The PDK used here is ASAP7 with modified .lib files: the timing, capacitance and power values were changed, while the .lef, .gds and wire RC files are unchanged. All results below are for the modified .lib, and differ from what the original PDK gives.

<file path="config.mk">
export PLATFORM = asap7
export DESIGN_NAME = nibble_serial_alu_ctrl
export DESIGN_NICKNAME = d
export VERILOG_FILES = /design/src/rtl/nibble_serial_alu_ctrl_pkg.sv /design/src/rtl/nibble_serial_alu_ctrl.sv
export SDC_FILE = /design/constraint.sdc
export NUM_CORES = 1
export LEC_CHECK = 0
export BUFFER_PORTS_ARGS = -buffer_cell BUFx2_ASAP7_75t_R
export CAP_MARGIN = 20
export CORE_MARGIN = 1
export CORE_UTILIZATION = 45
export CORNER = TC
export CTS_BUF_LIST = BUFx4_ASAP7_75t_R BUFx8_ASAP7_75t_R
export CTS_CLUSTER_SIZE = 30
export DETAILED_ROUTE_END_ITERATION = 16
export GPL_ROUTABILITY_DRIVEN = 1
export GPL_TIMING_DRIVEN = 0
export PLACE_DENSITY = 0.66
export SETUP_SLACK_MARGIN = 50.0
export SLEW_MARGIN = 20
export SYNTH_ARGS = -nofsm -noshare
export SYNTH_HDL_FRONTEND = slang
export SYNTH_SLANG_ARGS = --single-unit
export TC_NLDM_LIB_FILES = /design/modified/asap7sc7p5t_AO_RVT_TT_nldm_211120.lib /design/modified/asap7sc7p5t_INVBUF_RVT_TT_nldm_220122.lib /design/modified/asap7sc7p5t_OA_RVT_TT_nldm_211120.lib /design/modified/asap7sc7p5t_SIMPLE_RVT_TT_nldm_211120.lib /design/modified/asap7sc7p5t_SEQ_RVT_TT_nldm_220123.lib
</file>
<file path="constraint.sdc">
# times in ps, capacitances in fF
create_clock -name clk -period 320 [get_ports clk]
set_input_delay 64 -clock clk [delete_from_list [all_inputs] [get_ports clk]]
set_output_delay 64 -clock clk [all_outputs]
set_load 1 [all_outputs]
</file>
<file path="src/rtl/nibble_serial_alu_ctrl_pkg.sv">
// Shared encodings for the nibble-serial ALU sequencer: request ops, ALU opcodes
// and FSM states.
package nibble_serial_alu_ctrl_pkg;

   localparam int unsigned NIBBLE_W = 4;

   localparam logic [1:0] OP_ADD = 2'b00;
   localparam logic [1:0] OP_SUB = 2'b01;
   localparam logic [1:0] OP_AND = 2'b10;
   localparam logic [1:0] OP_OR  = 2'b11;

   localparam logic [1:0] ALU_ADD = 2'b00;
   localparam logic [1:0] ALU_AND = 2'b10;
   localparam logic [1:0] ALU_OR  = 2'b11;

   typedef enum logic [1:0] {
      IDLE,
      RUN,
      DONE
   } state_e;

endpackage

</file>
<file path="src/rtl/nibble_serial_alu_ctrl.sv">
// Multi-precision sequencer: feeds an external 4-bit ALU one nibble per cycle,
// LSB first, chaining the carry and assembling the W-bit result.
module nibble_serial_alu_ctrl
   import nibble_serial_alu_ctrl_pkg::*;
#(
   parameter int unsigned NIBBLES = 4,
   localparam int unsigned W = NIBBLE_W * NIBBLES
) (
   input  logic                clk,
   input  logic                rst_n,
   input  logic                in_valid_i,
   output logic                in_ready_o,
   input  logic [1:0]          in_op_i,
   input  logic [W-1:0]        in_a_i,
   input  logic [W-1:0]        in_b_i,
   input  logic                in_cin_i,
   output logic                out_valid_o,
   input  logic                out_ready_i,
   output logic [W-1:0]        out_result_o,
   output logic                out_cout_o,
   output logic                out_zero_o,
   output logic [NIBBLE_W-1:0] alu_a_o,
   output logic [NIBBLE_W-1:0] alu_b_o,
   output logic [1:0]          alu_opcode_o,
   output logic                alu_cin_o,
   input  logic [NIBBLE_W-1:0] alu_result_i,
   input  logic                alu_cout_i
);

   localparam int unsigned IdxW = (NIBBLES > 1) ? $clog2(NIBBLES) : 1;
   localparam logic [IdxW-1:0] LastIdx = IdxW'(NIBBLES - 1);

   state_e                              state_q, state_d;
   logic [NIBBLES-1:0][NIBBLE_W-1:0]    a_q, a_d;
   logic [NIBBLES-1:0][NIBBLE_W-1:0]    b_q, b_d;
   logic [NIBBLES-1:0][NIBBLE_W-1:0]    res_q, res_d;
   logic [1:0]                          op_q, op_d;
   logic [IdxW-1:0]                     idx_q, idx_d;
   logic                                carry_q, carry_d;
   logic                                zero_q, zero_d;
   logic                                arith;
   logic [NIBBLE_W-1:0]                 b_nib;

   always_comb begin
      state_d      = state_q;
      a_d          = a_q;
      b_d          = b_q;
      res_d        = res_q;
      op_d         = op_q;
      idx_d        = idx_q;
      carry_d      = carry_q;
      zero_d       = zero_q;
      in_ready_o   = 1'b0;
      alu_a_o      = '0;
      alu_b_o      = '0;
      alu_opcode_o = ALU_ADD;
      alu_cin_o    = 1'b0;
      arith        = (op_q == OP_ADD) || (op_q == OP_SUB);
      b_nib        = b_q[idx_q];

      unique case (state_q)
         IDLE: begin
            // Ready is gated by reset so nothing is offered while held in reset.
            in_ready_o = rst_n;
            if (in_valid_i) begin
               a_d     = in_a_i;
               b_d     = in_b_i;
               op_d    = in_op_i;
               idx_d   = '0;
               carry_d = (in_op_i == OP_ADD) ? in_cin_i : (in_op_i == OP_SUB);
               state_d = RUN;
            end
         end
         RUN: begin
            alu_a_o   = a_q[idx_q];
            alu_b_o   = (op_q == OP_SUB) ? ~b_nib : b_nib;
            alu_cin_o = arith & carry_q;
            unique case (op_q)
               OP_AND:  alu_opcode_o = ALU_AND;
               OP_OR:   alu_opcode_o = ALU_OR;
               default: alu_opcode_o = ALU_ADD;
            endcase
            res_d[idx_q] = alu_result_i;
            carry_d      = arith & alu_cout_i;
            if (idx_q == LastIdx) begin
               zero_d  = (res_d == '0);
               state_d = DONE;
            end else begin
               idx_d = idx_q + 1'b1;
            end
         end
         DONE: begin
            if (out_ready_i) state_d = IDLE;
         end
         default: state_d = IDLE;
      endcase
   end

   assign out_valid_o  = (state_q == DONE);
   assign out_result_o = res_q;
   assign out_cout_o   = carry_q;
   assign out_zero_o   = zero_q;

   always_ff @(posedge clk or negedge rst_n) begin
      if (!rst_n) begin
         state_q <= IDLE;
         a_q     <= '0;
         b_q     <= '0;
         res_q   <= '0;
         op_q    <= '0;
         idx_q   <= '0;
         carry_q <= 1'b0;
         zero_q  <= 1'b0;
      end else begin
         state_q <= state_d;
         a_q     <= a_d;
         b_q     <= b_d;
         res_q   <= res_d;
         op_q    <= op_d;
         idx_q   <= idx_d;
         carry_q <= carry_d;
         zero_q  <= zero_d;
      end
   end

endmodule

</file>
<file path="asap7_excerpts/config.mk">
# Some lines of asap7/config.mk
# A value set with ?= is a default, which the design's own settings replace.
export DONT_USE_CELLS          = *x1p*_ASAP7* *xp*_ASAP7*
export DONT_USE_CELLS          += SDF* ICG*
export MIN_ROUTING_LAYER       ?= M2
export MIN_CLK_ROUTING_LAYER   ?= M4
export MAX_ROUTING_LAYER       ?= M7
</file>
<file path="asap7_excerpts/tech.lef">
# Some lines of asap7/lef/asap7_tech_1x_201209.lef
LAYER M1
  TYPE ROUTING ;
  DIRECTION VERTICAL ;
  PITCH 0.036 ;
  WIDTH 0.018 ;
END M1
LAYER M2
  TYPE ROUTING ;
  DIRECTION HORIZONTAL ;
  WIDTH 0.018 ;
  PITCH 0.045 0.036 ;
END M2
LAYER M3
  TYPE ROUTING ;
  DIRECTION VERTICAL ;
  PITCH 0.036 ;
  WIDTH 0.018 ;
END M3
LAYER M4
  TYPE ROUTING ;
  DIRECTION HORIZONTAL ;
  PITCH 0.048 ;
  WIDTH 0.024 ;
END M4
LAYER M5
  TYPE ROUTING ;
  DIRECTION VERTICAL ;
  PITCH 0.048 ;
  WIDTH 0.024 ;
END M5
LAYER M6
  TYPE ROUTING ;
  DIRECTION HORIZONTAL ;
  PITCH 0.064 ;
  WIDTH 0.032 ;
END M6
LAYER M7
  TYPE ROUTING ;
  DIRECTION VERTICAL ;
  PITCH 0.064 ;
  WIDTH 0.032 ;
  TYPE ROUTING ;
  DIRECTION VERTICAL ;
END M7
# Some lines of asap7/lef/asap7sc7p5t_28_R_1x_220121a.lef
SITE asap7sc7p5t
  CLASS CORE ;
  SIZE 0.054 BY 0.270 ;
END asap7sc7p5t
</file>
<file path="asap7_excerpts/setRC.tcl">
# Some lines of asap7/setRC.tcl
# kohm/um and fF/um, for estimates until the routed wires are extracted.
set_layer_rc -layer M2 -resistance 4.62311E-02 -capacitance 1.84542E-01
set_layer_rc -layer M3 -resistance 3.63251E-02 -capacitance 1.53955E-01
set_layer_rc -layer M4 -resistance 2.03083E-02 -capacitance 1.89434E-01
set_layer_rc -layer M5 -resistance 1.93005E-02 -capacitance 1.71593E-01
set_layer_rc -layer M6 -resistance 1.18619E-02 -capacitance 1.76146E-01
set_layer_rc -layer M7 -resistance 1.25311E-02 -capacitance 1.47030E-01
set_wire_rc -signal -resistance 3.23151E-02 -capacitance 1.73323E-01
set_wire_rc -clock -resistance 5.13971E-02 -capacitance 1.44549E-01
</file>
<file path="asap7_excerpts/modified/cells.lib">
/* Modified .lib (not the original ASAP7 values) */
/* Excerpt of the modified library that the flow read. Cells: for some kinds of gate, the type with
   the most total area after synthesis of run 1. Some cells of the worst setup path after layout of
   run 1 are included. Delay tables are given for some arcs of that path, cut to the rows and
   columns near its slews and loads. Where several tables fit an arc's edges, the slowest sets its
   delay; tables that set no delay on this path are left out. Further tables are examples, with
   their first few index points only. All files have the units and conditions of the first. Other
   cells, attributes and tables are omitted. */
/* /design/modified/asap7sc7p5t_AO_RVT_TT_nldm_211120.lib (modified) */
library (asap7sc7p5t_AO_RVT_TT_nldm_211120) {
  delay_model : table_lookup;
  capacitive_load_unit (1,ff);
  leakage_power_unit : "1pW";
  time_unit : "1ps";
  voltage_unit : "1V";
  input_threshold_pct_fall : 50;
  input_threshold_pct_rise : 50;
  nom_voltage : 0.7;
  output_threshold_pct_fall : 50;
  output_threshold_pct_rise : 50;
  slew_lower_threshold_pct_fall : 10;
  slew_lower_threshold_pct_rise : 10;
  slew_upper_threshold_pct_fall : 90;
  slew_upper_threshold_pct_rise : 90;
  lu_table_template (delay_template_7x7_x1) {
    variable_1 : input_net_transition;
    variable_2 : total_output_net_capacitance;
  }
  power_lut_template (power_template_7x7_x1) {
    variable_1 : input_transition_time;
    variable_2 : total_output_net_capacitance;
  }
  cell (AO21x1_ASAP7_75t_R) {
    area : 0.08748;
    leakage_power () {
      value : 83.7198;
    }
    pin (Y) {
      direction : output;
      function : "(A1 * A2) + (B)";
      timing () {
        related_pin : "A1";
        timing_sense : positive_unate;
        timing_type : combinational;
        cell_rise (delay_template_7x7_x1) {
          index_1 ("5, 10, 20");
          index_2 ("0.72, 1.44, 2.88");
          values ( \
            "16.8285, 20.1315, 26.1334", \
            "17.9467, 21.2481, 27.2445", \
            "20.0007, 23.3056, 29.3142" \
          );
        }
      }
      internal_power () {
        related_pin : "B";
        when : "(!A1 * !A2)";
        rise_power (power_template_7x7_x1) {
          index_1 ("5, 10, 20");
          index_2 ("0.72, 1.44");
          values ( \
            "0.106126, 0.110382", \
            "0.101758, 0.105774", \
            "0.0974778, 0.100863" \
          );
        }
      }
    }
    pin (A1) {
      direction : input;
      capacitance : 0.528224;
    }
    pin (A2) {
      direction : input;
      capacitance : 0.541519;
    }
    pin (B) {
      direction : input;
      capacitance : 0.5422;
    }
  }
}
/* /design/modified/asap7sc7p5t_INVBUF_RVT_TT_nldm_220122.lib (modified) */
library (asap7sc7p5t_INVBUF_RVT_TT_nldm_211120) {
  lu_table_template (delay_template_7x7_x1) {
    variable_1 : input_net_transition;
    variable_2 : total_output_net_capacitance;
  }
  cell (BUFx2_ASAP7_75t_R) {
    area : 0.0729;
    leakage_power () {
      value : 150.069;
    }
    pin (Y) {
      direction : output;
      function : "A";
    }
    pin (A) {
      direction : input;
      capacitance : 0.438109;
    }
  }
  cell (BUFx3_ASAP7_75t_R) {
    area : 0.08748;
    pin (Y) {
      direction : output;
      function : "A";
      timing () {
        related_pin : "A";
        timing_sense : positive_unate;
        timing_type : combinational;
        cell_fall (delay_template_7x7_x1) {
          index_1 ("10, 20");
          index_2 ("1.44, 2.88");
          values ( \
            "17.5996, 19.7437", \
            "21.1416, 23.2669" \
          );
        }
      }
    }
    pin (A) {
      direction : input;
      capacitance : 0.516264;
    }
  }
  cell (BUFx6f_ASAP7_75t_R) {
    area : 0.1458;
    pin (Y) {
      direction : output;
      function : "A";
      timing () {
        related_pin : "A";
        timing_sense : positive_unate;
        timing_type : combinational;
        cell_fall (delay_template_7x7_x1) {
          index_1 ("5, 10, 20");
          index_2 ("2.88, 5.76");
          values ( \
            "15.2216, 17.3801", \
            "16.9784, 19.1388", \
            "20.41, 22.5397" \
          );
        }
      }
    }
    pin (A) {
      direction : input;
      capacitance : 0.986353;
    }
  }
  cell (INVx1_ASAP7_75t_R) {
    area : 0.04374;
    leakage_power () {
      value : 47.5777;
    }
    pin (Y) {
      direction : output;
      function : "!A";
    }
    pin (A) {
      direction : input;
      capacitance : 0.52074;
    }
  }
  cell (INVx5_ASAP7_75t_R) {
    area : 0.10206;
    pin (Y) {
      direction : output;
      function : "!A";
      timing () {
        related_pin : "A";
        timing_sense : negative_unate;
        timing_type : combinational;
        cell_fall (delay_template_7x7_x1) {
          index_1 ("10, 20, 40");
          index_2 ("2.88, 5.76, 11.52");
          values ( \
            "7.54008, 9.86175, 13.9837", \
            "9.80899, 12.9762, 17.8679", \
            "12.7826, 17.2157, 23.9436" \
          );
        }
      }
    }
    pin (A) {
      direction : input;
      capacitance : 2.44229;
    }
  }
}
/* /design/modified/asap7sc7p5t_OA_RVT_TT_nldm_211120.lib (modified) */
library (asap7sc7p5t_OA_RVT_TT_nldm_211120) {
  lu_table_template (delay_template_7x7_x1) {
    variable_1 : input_net_transition;
    variable_2 : total_output_net_capacitance;
  }
  cell (OA211x2_ASAP7_75t_R) {
    area : 0.11664;
    leakage_power () {
      value : 145.77;
    }
    pin (Y) {
      direction : output;
      function : "(A1 * B * C) + (A2 * B * C)";
      timing () {
        related_pin : "B";
        timing_sense : positive_unate;
        timing_type : combinational;
        when : "(A1 * A2 * C)";
        cell_fall (delay_template_7x7_x1) {
          index_1 ("5, 10");
          index_2 ("1.44, 2.88");
          values ( \
            "33.6864, 37.5351", \
            "35.362, 39.243" \
          );
        }
      }
    }
    pin (A1) {
      direction : input;
      capacitance : 0.390474;
    }
    pin (A2) {
      direction : input;
      capacitance : 0.413526;
    }
    pin (B) {
      direction : input;
      capacitance : 0.31505;
    }
    pin (C) {
      direction : input;
      capacitance : 0.323563;
    }
  }
}
/* /design/modified/asap7sc7p5t_SIMPLE_RVT_TT_nldm_211120.lib (modified) */
library (asap7sc7p5t_SIMPLE_RVT_TT_nldm_211120) {
  lu_table_template (delay_template_7x7_x1) {
    variable_1 : input_net_transition;
    variable_2 : total_output_net_capacitance;
  }
  power_lut_template (power_template_7x7_x1) {
    variable_1 : input_transition_time;
    variable_2 : total_output_net_capacitance;
  }
  cell (AND3x1_ASAP7_75t_R) {
    area : 0.08748;
    leakage_power () {
      value : 56.4256;
    }
    pin (Y) {
      direction : output;
      function : "(A * B * C)";
      timing () {
        related_pin : "C";
        timing_sense : positive_unate;
        timing_type : combinational;
        cell_fall (delay_template_7x7_x1) {
          index_1 ("5, 10, 20");
          index_2 ("0.72, 1.44, 2.88");
          values ( \
            "18.8749, 22.2241, 28.3168", \
            "21.1542, 24.4916, 30.6018", \
            "25.4102, 28.7379, 34.8625" \
          );
        }
      }
    }
    pin (A) {
      direction : input;
      capacitance : 0.401033;
    }
    pin (B) {
      direction : input;
      capacitance : 0.37605;
    }
    pin (C) {
      direction : input;
      capacitance : 0.375557;
    }
  }
  cell (NAND2x1_ASAP7_75t_R) {
    area : 0.08748;
    leakage_power () {
      value : 98.5343;
    }
    pin (Y) {
      direction : output;
      function : "(!A) + (!B)";
      timing () {
        related_pin : "A";
        timing_sense : negative_unate;
        timing_type : combinational;
        cell_rise (delay_template_7x7_x1) {
          index_1 ("5, 10");
          index_2 ("0.72, 1.44");
          values ( \
            "8.61299, 11.0733", \
            "10.0368, 12.5778" \
          );
        }
      }
    }
    pin (A) {
      direction : input;
      capacitance : 0.970379;
    }
    pin (B) {
      direction : input;
      capacitance : 0.970524;
    }
  }
  cell (NOR2x1_ASAP7_75t_R) {
    area : 0.08748;
    leakage_power () {
      value : 47.5964;
    }
    pin (Y) {
      direction : output;
      function : "(!A * !B)";
      timing () {
        related_pin : "A";
        timing_sense : negative_unate;
        timing_type : combinational;
        cell_rise (delay_template_7x7_x1) {
          index_1 ("5, 10");
          index_2 ("0.72, 1.44, 2.88");
          values ( \
            "10.3507, 13.4797, 19.6439", \
            "12.0276, 15.1813, 21.3775" \
          );
        }
      }
      internal_power () {
        related_pin : "B";
        rise_power (power_template_7x7_x1) {
          index_1 ("5, 10, 20");
          index_2 ("0.72, 1.44");
          values ( \
            "0.401423, 0.40929", \
            "0.388696, 0.400801", \
            "0.379958, 0.386408" \
          );
        }
      }
    }
    pin (A) {
      direction : input;
      capacitance : 0.991346;
    }
    pin (B) {
      direction : input;
      capacitance : 1.00701;
    }
  }
  cell (OR3x1_ASAP7_75t_R) {
    area : 0.08748;
    leakage_power () {
      value : 79.0292;
    }
    pin (Y) {
      direction : output;
      function : "(A) + (B) + (C)";
      timing () {
        related_pin : "C";
        timing_sense : positive_unate;
        timing_type : combinational;
        cell_fall (delay_template_7x7_x1) {
          index_1 ("10, 20");
          index_2 ("0.72, 1.44");
          values ( \
            "27.0388, 30.3838", \
            "28.9811, 32.3215" \
          );
        }
      }
    }
    pin (A) {
      direction : input;
      capacitance : 0.544188;
    }
    pin (B) {
      direction : input;
      capacitance : 0.508817;
    }
    pin (C) {
      direction : input;
      capacitance : 0.50908;
    }
  }
  cell (TIEHIx1_ASAP7_75t_R) {
    area : 0.04374;
    leakage_power () {
      value : 0.692698;
    }
    pin (H) {
      direction : output;
      function : "1";
    }
  }
}
/* /design/modified/asap7sc7p5t_SEQ_RVT_TT_nldm_220123.lib (modified) */
library (asap7sc7p5t_SEQ_RVT_TT_nldm_220123) {
  lu_table_template (delay_template_7x7) {
    variable_1 : input_net_transition;
    variable_2 : total_output_net_capacitance;
  }
  power_lut_template (passive_power_template_7x1) {
    variable_1 : input_transition_time;
  }
  cell (DFFASRHQNx1_ASAP7_75t_R) {
    area : 0.37908;
    leakage_power () {
      value : 164.476;
    }
    pin (QN) {
      direction : output;
      function : "IQN";
      timing () {
        related_pin : "CLK";
        timing_sense : non_unate;
        timing_type : rising_edge;
        cell_rise (delay_template_7x7) {
          index_1 ("20, 40");
          index_2 ("1.44, 2.88");
          values ( \
            "59.7213, 67.9911", \
            "65.1176, 73.398" \
          );
        }
      }
    }
    pin (CLK) {
      direction : input;
      capacitance : 0.421238;
      internal_power () {
        when : "(!D * !RESETN * !SETN * !QN)";
        rise_power (passive_power_template_7x1) {
          index_1 ("5, 10, 20");
          values ( \
            "0.397851, 0.393521, 0.38625" \
          );
        }
      }
    }
    pin (D) {
      direction : input;
      capacitance : 0.511128;
    }
    pin (RESETN) {
      direction : input;
      capacitance : 0.673209;
    }
    pin (SETN) {
      direction : input;
      capacitance : 0.9823;
    }
    ff (IQN,IQNN) {
      clear : "!SETN";
      clocked_on : "CLK";
      next_state : "!D";
      preset : "!RESETN";
    }
  }
}
</file>
# results with the modified .lib
## Yosys cells after proc, flatten, opt, wreduce, memory -nomap -nowiden

Cells that the tools add are included.

- Register bits after elaboration: 56
- Input port bits: 44
- Output and inout bits: 31
- Word-level logic and storage cells: 70

- $add $sub $neg: 1
- Magnitude comparators: 2
- Equal/unequal tests: 11
- Mux-type cells: 24
- Bitwise logic cells: 3
- Reductions and logical operators: 12

Operators with widths:

| cell | number |
|---|---|
| 4-bit 2-to-1 mux | 6 |
| 4-bit binary-select mux with 2-bit select | 2 |
| 16-bit bitwise mux | 1 |
| 16-bit zero test | 1 |
| 2-bit 2-to-1 mux | 6 |
| 4-bit demux with 2-bit select | 1 |
| 2-bit equality test (second input constant) | 4 |
| 2-bit one-hot mux with 2 select lines | 2 |
| 2-bit by 1-bit equality test with 1-bit output (second input constant) | 3 |
| 2-bit zero test | 3 |
| 2-bit != test (second input constant) | 3 |
| 2-bit one-hot mux with 3 select lines | 1 |
| 2-bit AND reduction | 3 |
| 3-bit AND reduction | 2 |
| 1-bit 2-to-1 mux | 4 |
| 4-bit inverter | 1 |
| 2-bit by 3-bit less-than comparator with 1-bit output (second input constant) | 1 |
| 2-bit by 1-bit adder with 2-bit output (second input constant) | 1 |
| 1-bit AND | 2 |
| 2-bit by 1-bit >= comparator with 1-bit output (second input constant) | 1 |
| 2-bit by 1-bit != test with 1-bit output (second input constant) | 1 |
| 1-bit one-hot mux with 2 select lines | 1 |
| 2-bit nonzero test | 1 |
| 1-bit logical AND | 1 |
| 1-bit logical OR | 1 |

## Depth between registers and ports, before layout

Gate-level depths: netlist of run 1.

- Word-level depth: 6
- Mapped depth: 7
- Depth with buffers taken out: 5

## Worst setup path after synthesis of run 1

Ideal clock, no wire load.

- Path kind: reg2out
- From: register idx_q[0]
- To: output port alu_b_o[2]
- Data arrival time: 217.5 ps
- Data required time: 256.0 ps
- Slack: 38.5 ps
- Stages on the path, launching flop included: 8
- Buffers on the path: 3
- Cell sequence: DFFASRHQNx1 BUFx3 INVx2 BUFx2 OA211x2 OR3x1 AND3x1 BUFx2

- Word-level cells in the longest chain between the ends: 5

RTL lines:

| what | line | text |
|---|---|---|
| start, declared | nibble_serial_alu_ctrl.sv:38 | `logic [IdxW-1:0] idx_q, idx_d;` |
| start signal, assigned | nibble_serial_alu_ctrl.sv:120 | `idx_q <= idx_d;` |
| 4-bit binary-select mux with 2-bit select * | nibble_serial_alu_ctrl.sv:59 | `b_nib = b_q[idx_q];` |
| 4-bit 2-to-1 mux (not written as such) * | nibble_serial_alu_ctrl.sv:59 |  |
| 4-bit inverter | nibble_serial_alu_ctrl.sv:76 | `alu_b_o = (op_q == OP_SUB) ? ~b_nib : b_nib;` |
| 4-bit 2-to-1 mux * | nibble_serial_alu_ctrl.sv:76 |  |
| 4-bit 2-to-1 mux * | nibble_serial_alu_ctrl.sv:61 | `unique case (state_q)` |
| end, declared | nibble_serial_alu_ctrl.sv:23 | `output logic [NIBBLE_W-1:0] alu_b_o,` |

Every way passes the cells marked *; elsewhere a longest branch is shown, timed or not. The select of a mux whose other input is x is not followed.

## Worst setup path in the final report of run 1

Same ends and word-level chain as after synthesis.

## Cells and area after synthesis of run 1, for the excerpt's cell types

Cells by type:

| library cell | number | total area (µm²) |
|---|---|---|
| DFFASRHQNx1 | 56 | 21.228 |
| AO21x1 | 50 | 4.374 |
| NOR2x1 | 45 | 3.937 |
| NAND2x1 | 30 | 2.624 |
| OA211x2 | 18 | 2.100 |
| INVx1 | 41 | 1.793 |
| BUFx2 | 23 | 1.677 |
| AND3x1 | 12 | 1.050 |
| OR3x1 | 9 | 0.787 |
| BUFx3 | 5 | 0.437 |
| BUFx6f | 1 | 0.146 |
| TIEHIx1 | 1 | 0.044 |
| types not in the excerpt (15) | 46 | 4.943 |
| total | 337 | 45.140 |

## Cell delays on the worst setup path of the routed design of run 1

With extracted wires. A load is pins plus wire; the timer also models wire resistance, so a delay can differ from the table's value at that load.

- Path kind: reg2out
- Launch clock arrival: 56.0 ps

Arc by arc:

| library cell | pins | transitions | input wire delay (ps) | input transition (ps) | fanout | load (fF) | cell delay (ps) | arrival at the output (ps) |
|---|---|---|---|---|---|---|---|---|
| DFFASRHQNx1 | CLK to QN | rise to rise | 0.0 | 28.7 | 2 | 1.62 | 63.1 | 119.0 |
| BUFx6f | A to Y | rise to rise | 0.1 | 27.2 | 6 | 8.11 | 24.0 | 143.2 |
| INVx5 | A to Y | rise to fall | 1.5 | 17.4 | 2 | 1.65 | 7.9 | 152.6 |
| BUFx6f | A to Y | fall to fall | 0.1 | 7.4 | 6 | 4.33 | 17.0 | 169.7 |
| OA211x2 | B to Y | fall to fall | 0.5 | 9.7 | 2 | 1.60 | 35.7 | 205.9 |
| OR3x1 | C to Y | fall to fall | 0.1 | 15.3 | 1 | 0.51 | 27.1 | 233.1 |
| AND3x1 | C to Y | fall to fall | 0.0 | 10.0 | 1 | 0.78 | 21.4 | 254.5 |
| BUFx3 | A to Y | fall to fall | 0.1 | 10.9 | 1 | 1.02 | 17.3 | 271.9 |
| BUFx6f | A to Y | fall to fall | 0.1 | 6.8 | 1 | 1.19 | 14.6 | 286.5 |

- Data arrival time: 286.6 ps
- Data required time: 256.0 ps
- Slack: -30.6 ps

# results with the modified .lib
==> results of run 1 <==
-- kinds of logic (layout without fill, tap and decap cells) --
| family | Yosys count | count (layout) |
|---|---|---|
| flops | 56 | 56 |
| buf+inv | 74 | 166 |
| simple gates | 111 | 111 |
| compound gates | 95 | 95 |
| other cells | 1 | 56 |
-- worst min-delay path by stage --
stage	to	depth (start not counted)	slack [ps]
after floorplan	a_q[0]$_DFFE_PN0P_	0	43
after CTS	out_result_o[2]$_DFFE_PN0P_	1	21
after global placement	out_cout_o$_DFFE_PN0P_	2	65
final	out_result_o[1]$_DFFE_PN0P_	1	17
after detailed placement	out_cout_o$_DFFE_PN0P_	2	66
after global routing	out_result_o[1]$_DFFE_PN0P_	1	19
-- cell usage after synthesis, drive strengths merged, types with 5 or more instances --
cell type  count  area share (%)
OAI21          6             1.6
AND3          12             2.3
AND4           5             1.1
DFFASRHQN     56              47
OA211         18             4.7
NAND2         30             5.8
AO21          51             9.9
NOR2          45             8.7
AND2           7             1.5
INV           44             4.5
BUF           30             5.3
OR3            9             1.7
OA21          16             3.6
-- power breakdown --
part / switching [mW] / total [mW] / internal (mW)
registers: 0.0787 / 0.599 / 0.520
clock network: 0.0613 / 0.101 / 0.0400
logic: 0.328 / 0.853 / 0.525
-- final cells by class --
type                    instances  area (µm²)  area share [%]
well taps                      72        2.10            3.59
inverters                      44        2.06            3.51
clock inverters                 2       0.146           0.249
clock buffers                   6       0.612            1.05
tie cells                      56        2.45            4.19
repair buffers                 84        7.09            12.1
plain buffers                  30        3.13            5.36
multi-input cells             206        19.7            33.7
flip-flops and latches         56        21.2            36.3
-- metrics by stage --
| stage | std cells | worst slack, ps | area (µm²) |
|---|---|---|---|
| detailed placement | 537 | -2.56 | 55.1 |
| CTS | 555 | -29.3 | 58.2 |
| floorplan | 392 | 50.5 | 47.7 |
| global placement | 537 | -1.17 | 55.1 |
| global route | 556 | -38.6 | 58.5 |
| finish | 556 | -30.6 | 58.5 |
-- layer usage --
| metal | share of wire (%) | GRT usage [%] |
|---|---|---|
| M7 | 0 | 0 |
| M6 | 0 | 0 |
| M5 | 5.0 | 3.11 |
| M4 | 6.5 | 2.12 |
| M3 | 48 | 16.9 |
| M2 | 40 | 18.1 |
-- repair_timing --
| item | CTS | global route |
|---|---|---|
| cloned | 0 | 0 |
| hold buffers | 0 | 0 |
| setup buffers | 10 | 1 |
| gates resized for setup | 47 | 7 |
| pin swaps | 10 | 3 |
| setup endpoints to repair | 11 | 12 |
-- sequential cells by signal, summed over array words and instances, names as in the netlist --
signal        cells
a_q              16
out_result_o     16
state_q           2
idx_q             2
b_q              16
op_q              2
out_cout_o        1
out_zero_o        1
==> flow_results.org, run 1 <==
** Placement
- The congestion estimate from routability-driven global placement came to 0.539.
- The HPWL after detailed placement is 696 µm.
- Number of I/O port buffers :: 73

** Job
- Across the run, the number of max-cap violations was 0.

** Timing
- Final count of hold timing violations :: 0
- Setup repair after global routing could not meet its margin everywhere.
- Shortest period the worst path allows :: 351 ps
- Final setup violation count :: 8
- In the final timing run, aggregate negative setup slack is -202 ps.
- Worst max-slew margin expressed relative to the limit :: 67.7%
- Between clock sinks in the finished design, the worst skew comes to 4.55 ps.
- Tightest Pin Transition :: 104 ps
- Post-route clock period utilization :: 110%
- Derived from the worst setup path, the maximum achievable clock frequency is 2.85 GHz.
- Fin Hold WS :: 16.6 ps
- The max-slew violation count was 0.
- Final worst-path setup slack :: -30.6 ps

** Finish
- # fillers :: 573
- Number of nets in the finished design :: 527
- Synth-to-layout area growth :: 29.7%
- Of the cells placed in the final design, the portion with a size suffix greater than 1 is 35.5%.
- Once layout is complete, the utilization of the core stands at 60.6%.
- The library cell used most frequently in the layout, excluding fill and tap cells, is BUFx2_ASAP7_75t_R.
- The library cells used most frequently in the layout, excluding fill and tap cells, are BUFx2_ASAP7_75t_R, DFFASRHQNx1_ASAP7_75t_R, TIEHIx1_ASAP7_75t_R.
- The repair_antennas step left the layout with diodes totalling 0.

** Floorplan
- After floorplanning, the core was divided into 36 placement rows.
- The floorplan step set the die height to 12.0 µm.
- In this run the standard cell core region covers 96.6 µm².
- Die Footprint :: 144 µm²
- Starting Density :: 46.7%
- The die is 12.0 µm wide.
- Count of boundary I/O pins :: 75

** Route
- For this block, the routed nets add up to 958 µm of wire.
- In the detailed route, the total length drawn on M3 is 464 µm.
- M4 routed WL :: 62 µm
- The first TritonRoute pass finished after 4 iterations.
- M2 layer wirelength in the final routing :: 381 µm
- Total DRC errors in the routed layout :: 0
- The first routing iteration left 70 violations.
- Overall via count from detail_route :: 3,368
- Count of antenna-violating nets left after detailed routing :: 0
- Dividing the detail-routed via count by the number of cells gives 6.06.
- Dividing the detail-routed wire length by the instance count gives 1.72 µm.

** Critical path
- Tracing the worst setup path back leads to its startpoint at idx_q[0]$_DFFE_PN0P_.
- Counting buffers and inverters, the worst setup path is 8 cells deep.
- CP delay by family, top :: buffers and inverters
- Element type at the critical path start :: flip-flop
- Measured in cells, the most critical reg-to-reg path has a length of 8.
- Worst setup path category :: reg2out
- Following the worst setup path forward leads to its endpoint at alu_b_o[2].
- Traced cell by cell, the critical path runs through BUFx6f > INVx5 > BUFx6f > OA211x2 > OR3x1 > AND3x1 > BUFx3 > BUFx6f.
- The critical path contains buffers and inverters numbering 5 combined.
- CP most frequent cell :: BUFx6f_ASAP7_75t_R
- Worst reg2reg path startpoint :: idx_q[0]$_DFFE_PN0P_
- Data on the critical path arrives at its endpoint at 287 ps.
- The largest single stage delay on the critical path is 63 ps.
- Destination of the worst register-to-register timing path :: out_zero_o$_DFFE_PN0P_
- Category of the worst setup path capture point :: output pin
- Cell at the slowest stage of the critical path :: DFFASRHQNx1_ASAP7_75t_R
- Along the worst path, the maximum fanout reaches 6.
- Across all register-to-register paths, the minimum setup slack is 54 ps.
- At the worst endpoint, the required time is 256 ps.

** Clock tree
- Clock tree from TritonCTS :: built
- Register clock-pin slew on the reported worst setup and hold paths :: 29 ps
- The tree is rooted in a BUFx4_ASAP7_75t_R.
- The clock passes through at most 2 buffers.
- Sink count of the clock tree :: 56
- TritonCTS buffer count :: 5
- Total number of H-tree levels :: 2
- Clock latency reported for the late side of the worst-skew pair :: 56 ps

** GRT
- Wire length of the first global-routing pass :: 1570 µm
- Pin count of the biggest net entering global routing :: 58
- Global routing consumed, over all layers together, 8.23% of the routing resources.
- The total overflow left after global routing is 0.
- Number of global-route vias before repair :: 3,300

** Power
- Overall Power :: 1.55 mW
- Static leakage :: 34.0 nW
- VDD sags by at most 0.00776 V.
- Power per Cell Area :: 26,500 mW/mm²

** Logic synthesis
- The synthesized netlist contains 27 unique library cells.
- Xor/xnor share of the synthesized area :: 0%
- Synthesis inferred 56 register bits.
- The synthesized netlist devotes 20.8% of its cell area to compound gates.
- After Yosys synthesis, and, or, nand and nor cells account for 22.3% of the synthesized area.
- Sequential share of the synthesized area :: 47.0%
- Fraction of registers with async set or reset after synthesis :: 100%
- In the synthesized netlist the dominant register cell turns out to be DFFASRHQNx1_ASAP7_75t_R.
- Mean instance size in the synthesized netlist :: 0.134 µm²
- The cell area that synthesis handed to floorplanning was 45.1 µm².
- After synthesis, the largest family of logic cells by area is simple AND/OR/NAND/NOR gates.
- Total number of yosys warnings :: 1
- Share of synthesized cell area in full adder, half adder and majority cells :: 0%
- The cell count after synthesis came out at 337.

** Outcome
- Violated checks :: negative setup slack
- Outcome :: finished, violations left

** Min path
- Path class of the lowest-slack min-delay path :: in2async
Note: power is estimated with default switching activity, not from simulation.
==> run 2, diff against run 1 <==
--- a/config.mk
+++ b/config.mk
@@ -7,6 +7,8 @@
 export LEC_CHECK = 0
 export BUFFER_PORTS_ARGS = -buffer_cell BUFx2_ASAP7_75t_R
 export CAP_MARGIN = 20
+export CELL_PAD_IN_SITES_DETAIL_PLACEMENT = 1
+export CELL_PAD_IN_SITES_GLOBAL_PLACEMENT = 1
 export CORE_MARGIN = 1
 export CORE_UTILIZATION = 45
 export CORNER = TC
@@ -15,7 +17,7 @@
 export DETAILED_ROUTE_END_ITERATION = 16
 export GPL_ROUTABILITY_DRIVEN = 1
 export GPL_TIMING_DRIVEN = 0
-export PLACE_DENSITY = 0.66
+export PLACE_DENSITY = 0.81
 export SETUP_SLACK_MARGIN = 50.0
 export SLEW_MARGIN = 20
 export SYNTH_ARGS = -nofsm -noshare
# results with the modified .lib
==> run 2 against run 1 <==
Against the previous run:
- the run still ends with negative setup slack unresolved
- count of clock-buffer cells in the layout is the same
- die area is the same
- global-route usage grew 0.58 points
- via count grew 0.95%
- final area shrank 0.37%
- final cell count shrank 0.18%
- maximum frequency shrank 0.14%
- first-iteration DRC count grew 1.4%
- power grew 0.29%
- combinational power grew 0.6%
- largest cell class unchanged
- highest routed layer unchanged
==> flow_results.org, run 2 (synthesis results as in run 1) <==
** Power
- Overall Power :: 1.56 mW
- In this run the power density over the cells is 26,700 mW/mm².
- Peak VDD IR :: 0.00927 V
- For this design the static power due to leakage is 34.0 nW.

** Finish
- Summing all multi-input logic gate instances after layout gives 19.5 µm².
- Commonest cells after routing, fill and taps aside :: BUFx2_ASAP7_75t_R, DFFASRHQNx1_ASAP7_75t_R, TIEHIx1_ASAP7_75t_R
- Most common cell after layout, fill and taps aside :: BUFx2_ASAP7_75t_R
- Fraction of layout instances using a drive strength above 1 :: 35.2%
- Final standard cell utilization of the core :: 60.4%
- After the flow finishes, the layout carries non-filler instances totaling 555.
- Antenna diodes :: 0
- Synth-to-layout area growth :: 29.2%
- Flip-flop and latch area :: 21.2 µm²
- Number of nets in the finished design :: 526
- Final standard cell area without fillers :: 58.3 µm²
- # fillers :: 783

** Timing
- Clock Skews :: 4.39 ps
- Timing would allow up to 2.85 GHz.
- Fin Hold WS :: 14.9 ps
- Once routing completed, OpenROAD measured the worst setup slack at -31.1 ps.
- Shortest period the worst path allows :: 351 ps
- Final count of hold timing violations :: 0
- Tightest Pin Transition :: 133 ps
- In this run the tightest slew margin relative to its limit is 58.6%.
- The max-slew violation count came to 0.
- Setup total negative slack :: -189 ps
- Of the available clock period, the critical path in the final layout requires 110%.
- Final setup violation count :: 8
- Setup repair after global routing could not meet its margin everywhere.

** Job
- Max-cap violations in this run came to 0.

** Critical path
- Start point of the critical path :: idx_q[0]$_DFFE_PN0P_
- Destination of the worst register-to-register timing path :: out_zero_o$_DFFE_PN0P_
- Data on the critical path is required at its endpoint by 256 ps.
- CP Capture Point :: alu_b_o[2]
- Measured in cells, the most critical reg-to-reg path has a length of 7.
- Worst path arrival time :: 287 ps
- STA classifies the critical path startpoint as a flip-flop.
- Of all nets on the critical path, the largest fanout is 6.
- Worst setup path category :: reg2out
- Worst reg2reg path startpoint :: idx_q[1]$_DFFE_PN0P_
- For flop-to-flop paths, the worst setup slack is 62 ps.
- STA classifies the critical path endpoint as an output pin.

** Clock tree
- Register clock-pin slew on the reported worst setup and hold paths :: 28 ps
- For the worst-skew pair, the clock arrives at the later sink with an insertion delay of 56 ps.
- TritonCTS built the clock tree.
- TritonCTS buffer count :: 5
- Total number of H-tree levels :: 2
- Sink count of the clock tree :: 56
- Root buffer cell :: BUFx4_ASAP7_75t_R
- Clock tree buffer depth :: 2

** GRT
- The first global-routing pass estimated 1670 µm of wire.
- The via count of the first global-routing pass was 3,523.
- Across every metal layer, demand over resource in global routing totals 8.81%.
- Pin count of the biggest net entering global routing :: 58
- Congestion Overflow GR :: 0

** Placement
- RD Place Congestion :: 0.540
- Area post-placement :: 55.1 µm²
- Placed Instances :: 537
- Post-DP HPWL :: 758 µm
- Post-placement worst setup slack :: -3.89 ps
- The count of buffers added on input and output ports is 73.

** Floorplan
- Core footprint :: 96.6 µm²
- The floorplan has 36 rows.
- The die is 12.0 µm wide.
- The floorplan step defined a die boundary enclosing 144 µm².
- For this configuration, the core starts out at a cell density of 46.7%.
- In this run the vertical extent of the chip is 12.0 µm.
- Count of boundary I/O pins :: 75

** Min path
- In this run the worst hold path is classified as in2async.

** Route
- For this run, design rule violations remaining after detail routing come to 0.
- Overall via count from detail_route :: 3,400
- The detail route stage leaves a number of antenna-violating nets equal to 0.
- In the detailed route, the total length drawn on M4 is 68 µm.
- After the first detailed-routing iteration, the DRC count stood at 71.
- Average vias per placed instance :: 6.13
- M2 layer wirelength in the final routing :: 380 µm
- Wire segments on M3 add up to 520 µm in the final route.
- The routed design has 1020 µm of wire.
- Dividing the detail-routed wire length by the instance count gives 1.84 µm.
- Length of the first detailed-routing pass in iterations :: 2

** Outcome
- Violated checks :: negative setup slack
- The flow ran to the end, but the final reports show violations.
-- run 2: cell count changes in the layout (fill, tap and decap cells not counted) --
cell                change
AND5x1_ASAP7_75t_R      +1
AND5x2_ASAP7_75t_R      -1
BUFx2_ASAP7_75t_R       -1
BUFx5_ASAP7_75t_R       -1
BUFx6f_ASAP7_75t_R      +1
-- run 2: report_power, final --
group	switching [mW]	internal, mW	total (mW)
clock	0.0604	0.0399	0.100
combinational	0.334	0.524	0.858
sequential	0.0793	0.520	0.599
total	0.473	1.08	1.56
-- run 2: how the worst min path moves through the flow --
stage                           startpoint                     endpoint  slack, ps  depth (start not counted)
floorplan                            rst_n           a_q[0]$_DFFE_PN0P_         43                          0
global placement    out_cout_o$_DFFE_PN0P_       out_cout_o$_DFFE_PN0P_         65                          2
detailed placement  out_cout_o$_DFFE_PN0P_       out_cout_o$_DFFE_PN0P_         65                          2
CTS                                  rst_n  out_result_o[1]$_DFFE_PN0P_         21                          1
global route                         rst_n  out_result_o[3]$_DFFE_PN0P_         16                          1
finish                               rst_n  out_result_o[2]$_DFFE_PN0P_         15                          1
-- run 2: what timing repair did --
item                       4_1_cts  5_1_grt
pin swaps                       10        3
resized for setup               51        2
hold buffers                     0        0
setup buffers                   10        0
setup endpoints to repair       12       22
-- run 2: layout make-up --
cell class              count  area share [%]
well taps                  72            3.60
repair buffers             83            12.0
plain buffers              30            5.45
flip-flops and latches     56            36.4
clock buffers               6            1.05
clock inverters             2           0.250
tie cells                  56            4.20
multi-input cells         206            33.5
inverters                  44            3.53
-- run 2: critical path, stage by stage, from the launching register on --
cell and delay [ps]:
DFFASRHQNx1_ASAP7_75t_R 63, BUFx6f_ASAP7_75t_R 24, INVx5_ASAP7_75t_R 8, BUFx6f_ASAP7_75t_R 17, OA211x2_ASAP7_75t_R 36, OR3x1_ASAP7_75t_R 28, AND3x1_ASAP7_75t_R 22, BUFx3_ASAP7_75t_R 17
BUFx6f_ASAP7_75t_R 15
-- run 2: per-layer routing --
layer  global-route usage, %  vias to the layer above  share of wire, %
M2                      18.7                     1865                37
M1                         -                     1326                 -
M7                         0                        -                 0
M3                      18.8                      161                51
M6                         0                        0                 0
M5                      3.34                        0               4.9
M4                      2.23                       48               6.7
==> run 3, diff against run 2 <==
--- a/config.mk
+++ b/config.mk
@@ -10,14 +10,12 @@
 export CELL_PAD_IN_SITES_DETAIL_PLACEMENT = 1
 export CELL_PAD_IN_SITES_GLOBAL_PLACEMENT = 1
 export CORE_MARGIN = 1
-export CORE_UTILIZATION = 45
+export CORE_UTILIZATION = 43
 export CORNER = TC
-export CTS_BUF_LIST = BUFx4_ASAP7_75t_R BUFx8_ASAP7_75t_R
 export CTS_CLUSTER_SIZE = 30
 export DETAILED_ROUTE_END_ITERATION = 16
-export GPL_ROUTABILITY_DRIVEN = 1
 export GPL_TIMING_DRIVEN = 0
-export PLACE_DENSITY = 0.81
+export PLACE_DENSITY = 0.78
 export SETUP_SLACK_MARGIN = 50.0
 export SLEW_MARGIN = 20
 export SYNTH_ARGS = -nofsm -noshare
# results with the modified .lib
==> run 3 against run 2 <==
Against the previous run:
- the run still ends with negative setup slack unresolved
- global-route usage shrank 0.32 points
- critical path depth is the same
- count of clock-buffer cells in the layout is the same
- clock skew grew 2.5 ps
- final area grew 1.4%
- sequential share of layout area shrank 0.49 points
==> flow_results.org, run 3 (synthesis results as in run 1) <==
** Timing
- Worst max-slew margin expressed relative to the limit :: 53.6%
- Final count of hold timing violations :: 0
- Setup slack on the critical path of the routed design comes to -36.4 ps.
- Max Clk Rate :: 2.81 GHz
- Tightest Pin Transition :: 149 ps
- The worst path in the final design needs a cycle of 356 ps, including I/O delays and setup.
- On the final layout, the worst clock skew is 6.91 ps.
- Fin Hold WS :: 7.98 ps
- Count of final max-slew check failures :: 0
- RSZ-0062 raised after global routing :: yes
- Setup violations remaining at the end of the flow were counted as 8.
- After layout, the worst path uses 111% of the clock period.

** Critical path
- STA puts the critical path data required time at 256 ps.
- Worst setup path category :: reg2out
- Worst path arrival time :: 292 ps
- Crit Path Max Fanout :: 7
- STA classifies the critical path endpoint as an output pin.
- Cell depth of the worst flop-to-flop path :: 6
- The worst setup path is launched from a flip-flop.

** Route
- Summed over all nets, wire length on M3 after detailed routing comes to 516 µm.
- The final route contains 3,473 vias.
- Wire length per cell after detailed routing :: 1.82 µm
- After detailed routing, the total wire length is 1020 µm.
- In the routed layout, each cell is associated on average with a via count of 6.18.
- For this run, design rule violations remaining after detail routing come to 0.
- Length of the first detailed-routing pass in iterations :: 4
- After the first detailed-routing iteration, the DRC count stood at 76.
- The detail route stage leaves a number of antenna-violating nets equal to 0.
- For this block, wires on M2 add up to 382 µm.
- After detailed routing, the M4 layer carries 83 µm of wire.

** Clock tree
- Clock latency reported for the late side of the worst-skew pair :: 56 ps
- The longest clock path from root to sink contains 2 buffers.
- Clock tree synthesis found a total of 56 sinks.
- Total number of H-tree levels :: 2
- Clock tree synthesis selected as its root buffer the cell BUFx2_ASAP7_75t_R.
- Register clock-pin slew on the reported worst setup and hold paths :: 47 ps
- TritonCTS buffer count :: 5
- Clock tree from TritonCTS :: built
- Hold-fix buffers at CTS :: 0

** Power
- Across the VDD grid, the largest voltage drop is 0.00777 V.
- Internal power comes to 1.09 mW.
- In this run the static leakage power is 35.0 nW.
- Power per Cell Area :: 26,600 mW/mm²
- Switch Pwr :: 0.478 mW
- Clk pwr share :: 5.4%
- Sequential cells account for 38.1% of the total power.
- In this run, the combinational gates consume 56.5% of the power.
- Switching power as a share of total power :: 30.5%

** Floorplan
- Count of standard-cell rows :: 37
- In this run the standard cell core region covers 102 µm².
- The die covers 150 µm².
- The die is 12.2 µm wide.
- 75 I/O pins were placed.
- Starting Density :: 44.3%
- Vertical extent of the die :: 12.2 µm

** GRT
- Congestion Overflow GR :: 0
- Wire length of the first global-routing pass :: 1660 µm
- Entering global routing, the biggest net connects 58 pins.
- The via count of the first global-routing pass is 3,571.
- For this run, the total global-route usage over all layers was measured as 8.49%.

** Finish
- Most common cell after layout, fill and taps aside :: BUFx2_ASAP7_75t_R
- Once layout is complete, the utilization of the core stands at 58.0%.
- # fillers :: 789
- Synth-to-layout area growth :: 30.9%
- The finished layout holds 562 standard cells, fillers aside.
- Antenna diodes :: 0
- After the last flow step, the layout net total stands at 531.
- The post-route netlist has 36.1% of its cells at a drive strength greater than 1.
- Final standard cell area without fillers :: 59.1 µm²
- Commonest cells after routing, fill and taps aside :: BUFx2_ASAP7_75t_R, DFFASRHQNx1_ASAP7_75t_R, TIEHIx1_ASAP7_75t_R

** Min path
- Path class of the lowest-slack min-delay path :: in2async

** Placement
- Number of I/O port buffers :: 73
- Post-DP HPWL :: 749 µm
- RD Place Congestion :: 0.521
- Summing all placed instances gives a cell area of 55.2 µm².
- Placed Instances :: 539

** Outcome
- Outcome :: finished, violations left
- The final reports fail on negative setup slack.

** Job
- Number of max-cap violations :: 0
[run 3: cell type report]
type | instances | area (µm²) | area share, %
inverter | 44 | 2.06 | 3.48
timing repair buffer | 88 | 7.49 | 12.7
clock buffer | 6 | 0.437 | 0.740
multi-input combinational | 206 | 19.7 | 33.3
buffer | 30 | 3.43 | 5.80
clock inverter | 2 | 0.146 | 0.247
sequential | 56 | 21.2 | 35.9
tap | 74 | 2.16 | 3.65
tie | 56 | 2.45 | 4.14
[run 3: what timing repair did]
item,4_1_cts,5_1_grt
hold endpoints to repair,0,0
setup endpoints to repair,13,14
setup buffers,7,8
resized for setup,49,9
gates cloned,0,0
pin swaps,9,10
[run 3: power by group through the flow]
stage	Clock, mW	Sequential [mW]	Combinational, mW
after floorplan	0	0.600	0.605
after global placement	0	0.610	0.740
after detailed placement	0	0.612	0.749
after CTS	0.0876	0.598	0.850
after global routing	0.0932	0.605	0.931
final	0.0855	0.597	0.887
[run 3: final timing paths]
path,slack (ps),from,end
setup reg to reg,46,state_q[0]$_DFFE_PN0P_,out_zero_o$_DFFE_PN0P_
max in group asynchronous,263,rst_n,out_result_o[4]$_DFFE_PN0P_
setup / recovery,-36,idx_q[0]$_DFFE_PN0P_,alu_b_o[2]
hold reg to reg,62,out_cout_o$_DFFE_PN0P_,out_cout_o$_DFFE_PN0P_
hold / removal,8,rst_n,out_result_o[0]$_DFFE_PN0P_
min in group clk,19,in_a_i[2],a_q[2]$_DFFE_PN0P_
[run 3: worst max-delay path: stages (launching register included)]
cell and delay, ps:
DFFASRHQNx1_ASAP7_75t_R 67, BUFx6f_ASAP7_75t_R 23, INVx5_ASAP7_75t_R 8, BUFx6f_ASAP7_75t_R 17
OA211x2_ASAP7_75t_R 38, OR3x1_ASAP7_75t_R 27, AND3x1_ASAP7_75t_R 22, BUFx3_ASAP7_75t_R 18
BUFx6f_ASAP7_75t_R 15
[run 3: through the flow]
| stage | worst slack, ps | power [mW] | TNS [ps] |
|---|---|---|---|
| floorplan | 50.5 | 1.21 | 0 |
| global placement | -0.540 | 1.35 | -0.540 |
| detailed placement | -2.87 | 1.36 | -2.87 |
| CTS | -35.7 | 1.54 | -244 |
| global route | -47.0 | 1.63 | -344 |
| finish | -36.4 | 1.57 | -240 |
[run 3: metal layers]
metal | vias up | share of wire, % | GRT usage (%)
M4 | 43 | 8.1 | 2.73
M1 | 1336 | - | -
M3 | 176 | 50 | 18.3
M2 | 1918 | 37 | 17.7
M7 | - | 0 | 0
M6 | 0 | 0 | 0
M5 | 0 | 3.8 | 2.63
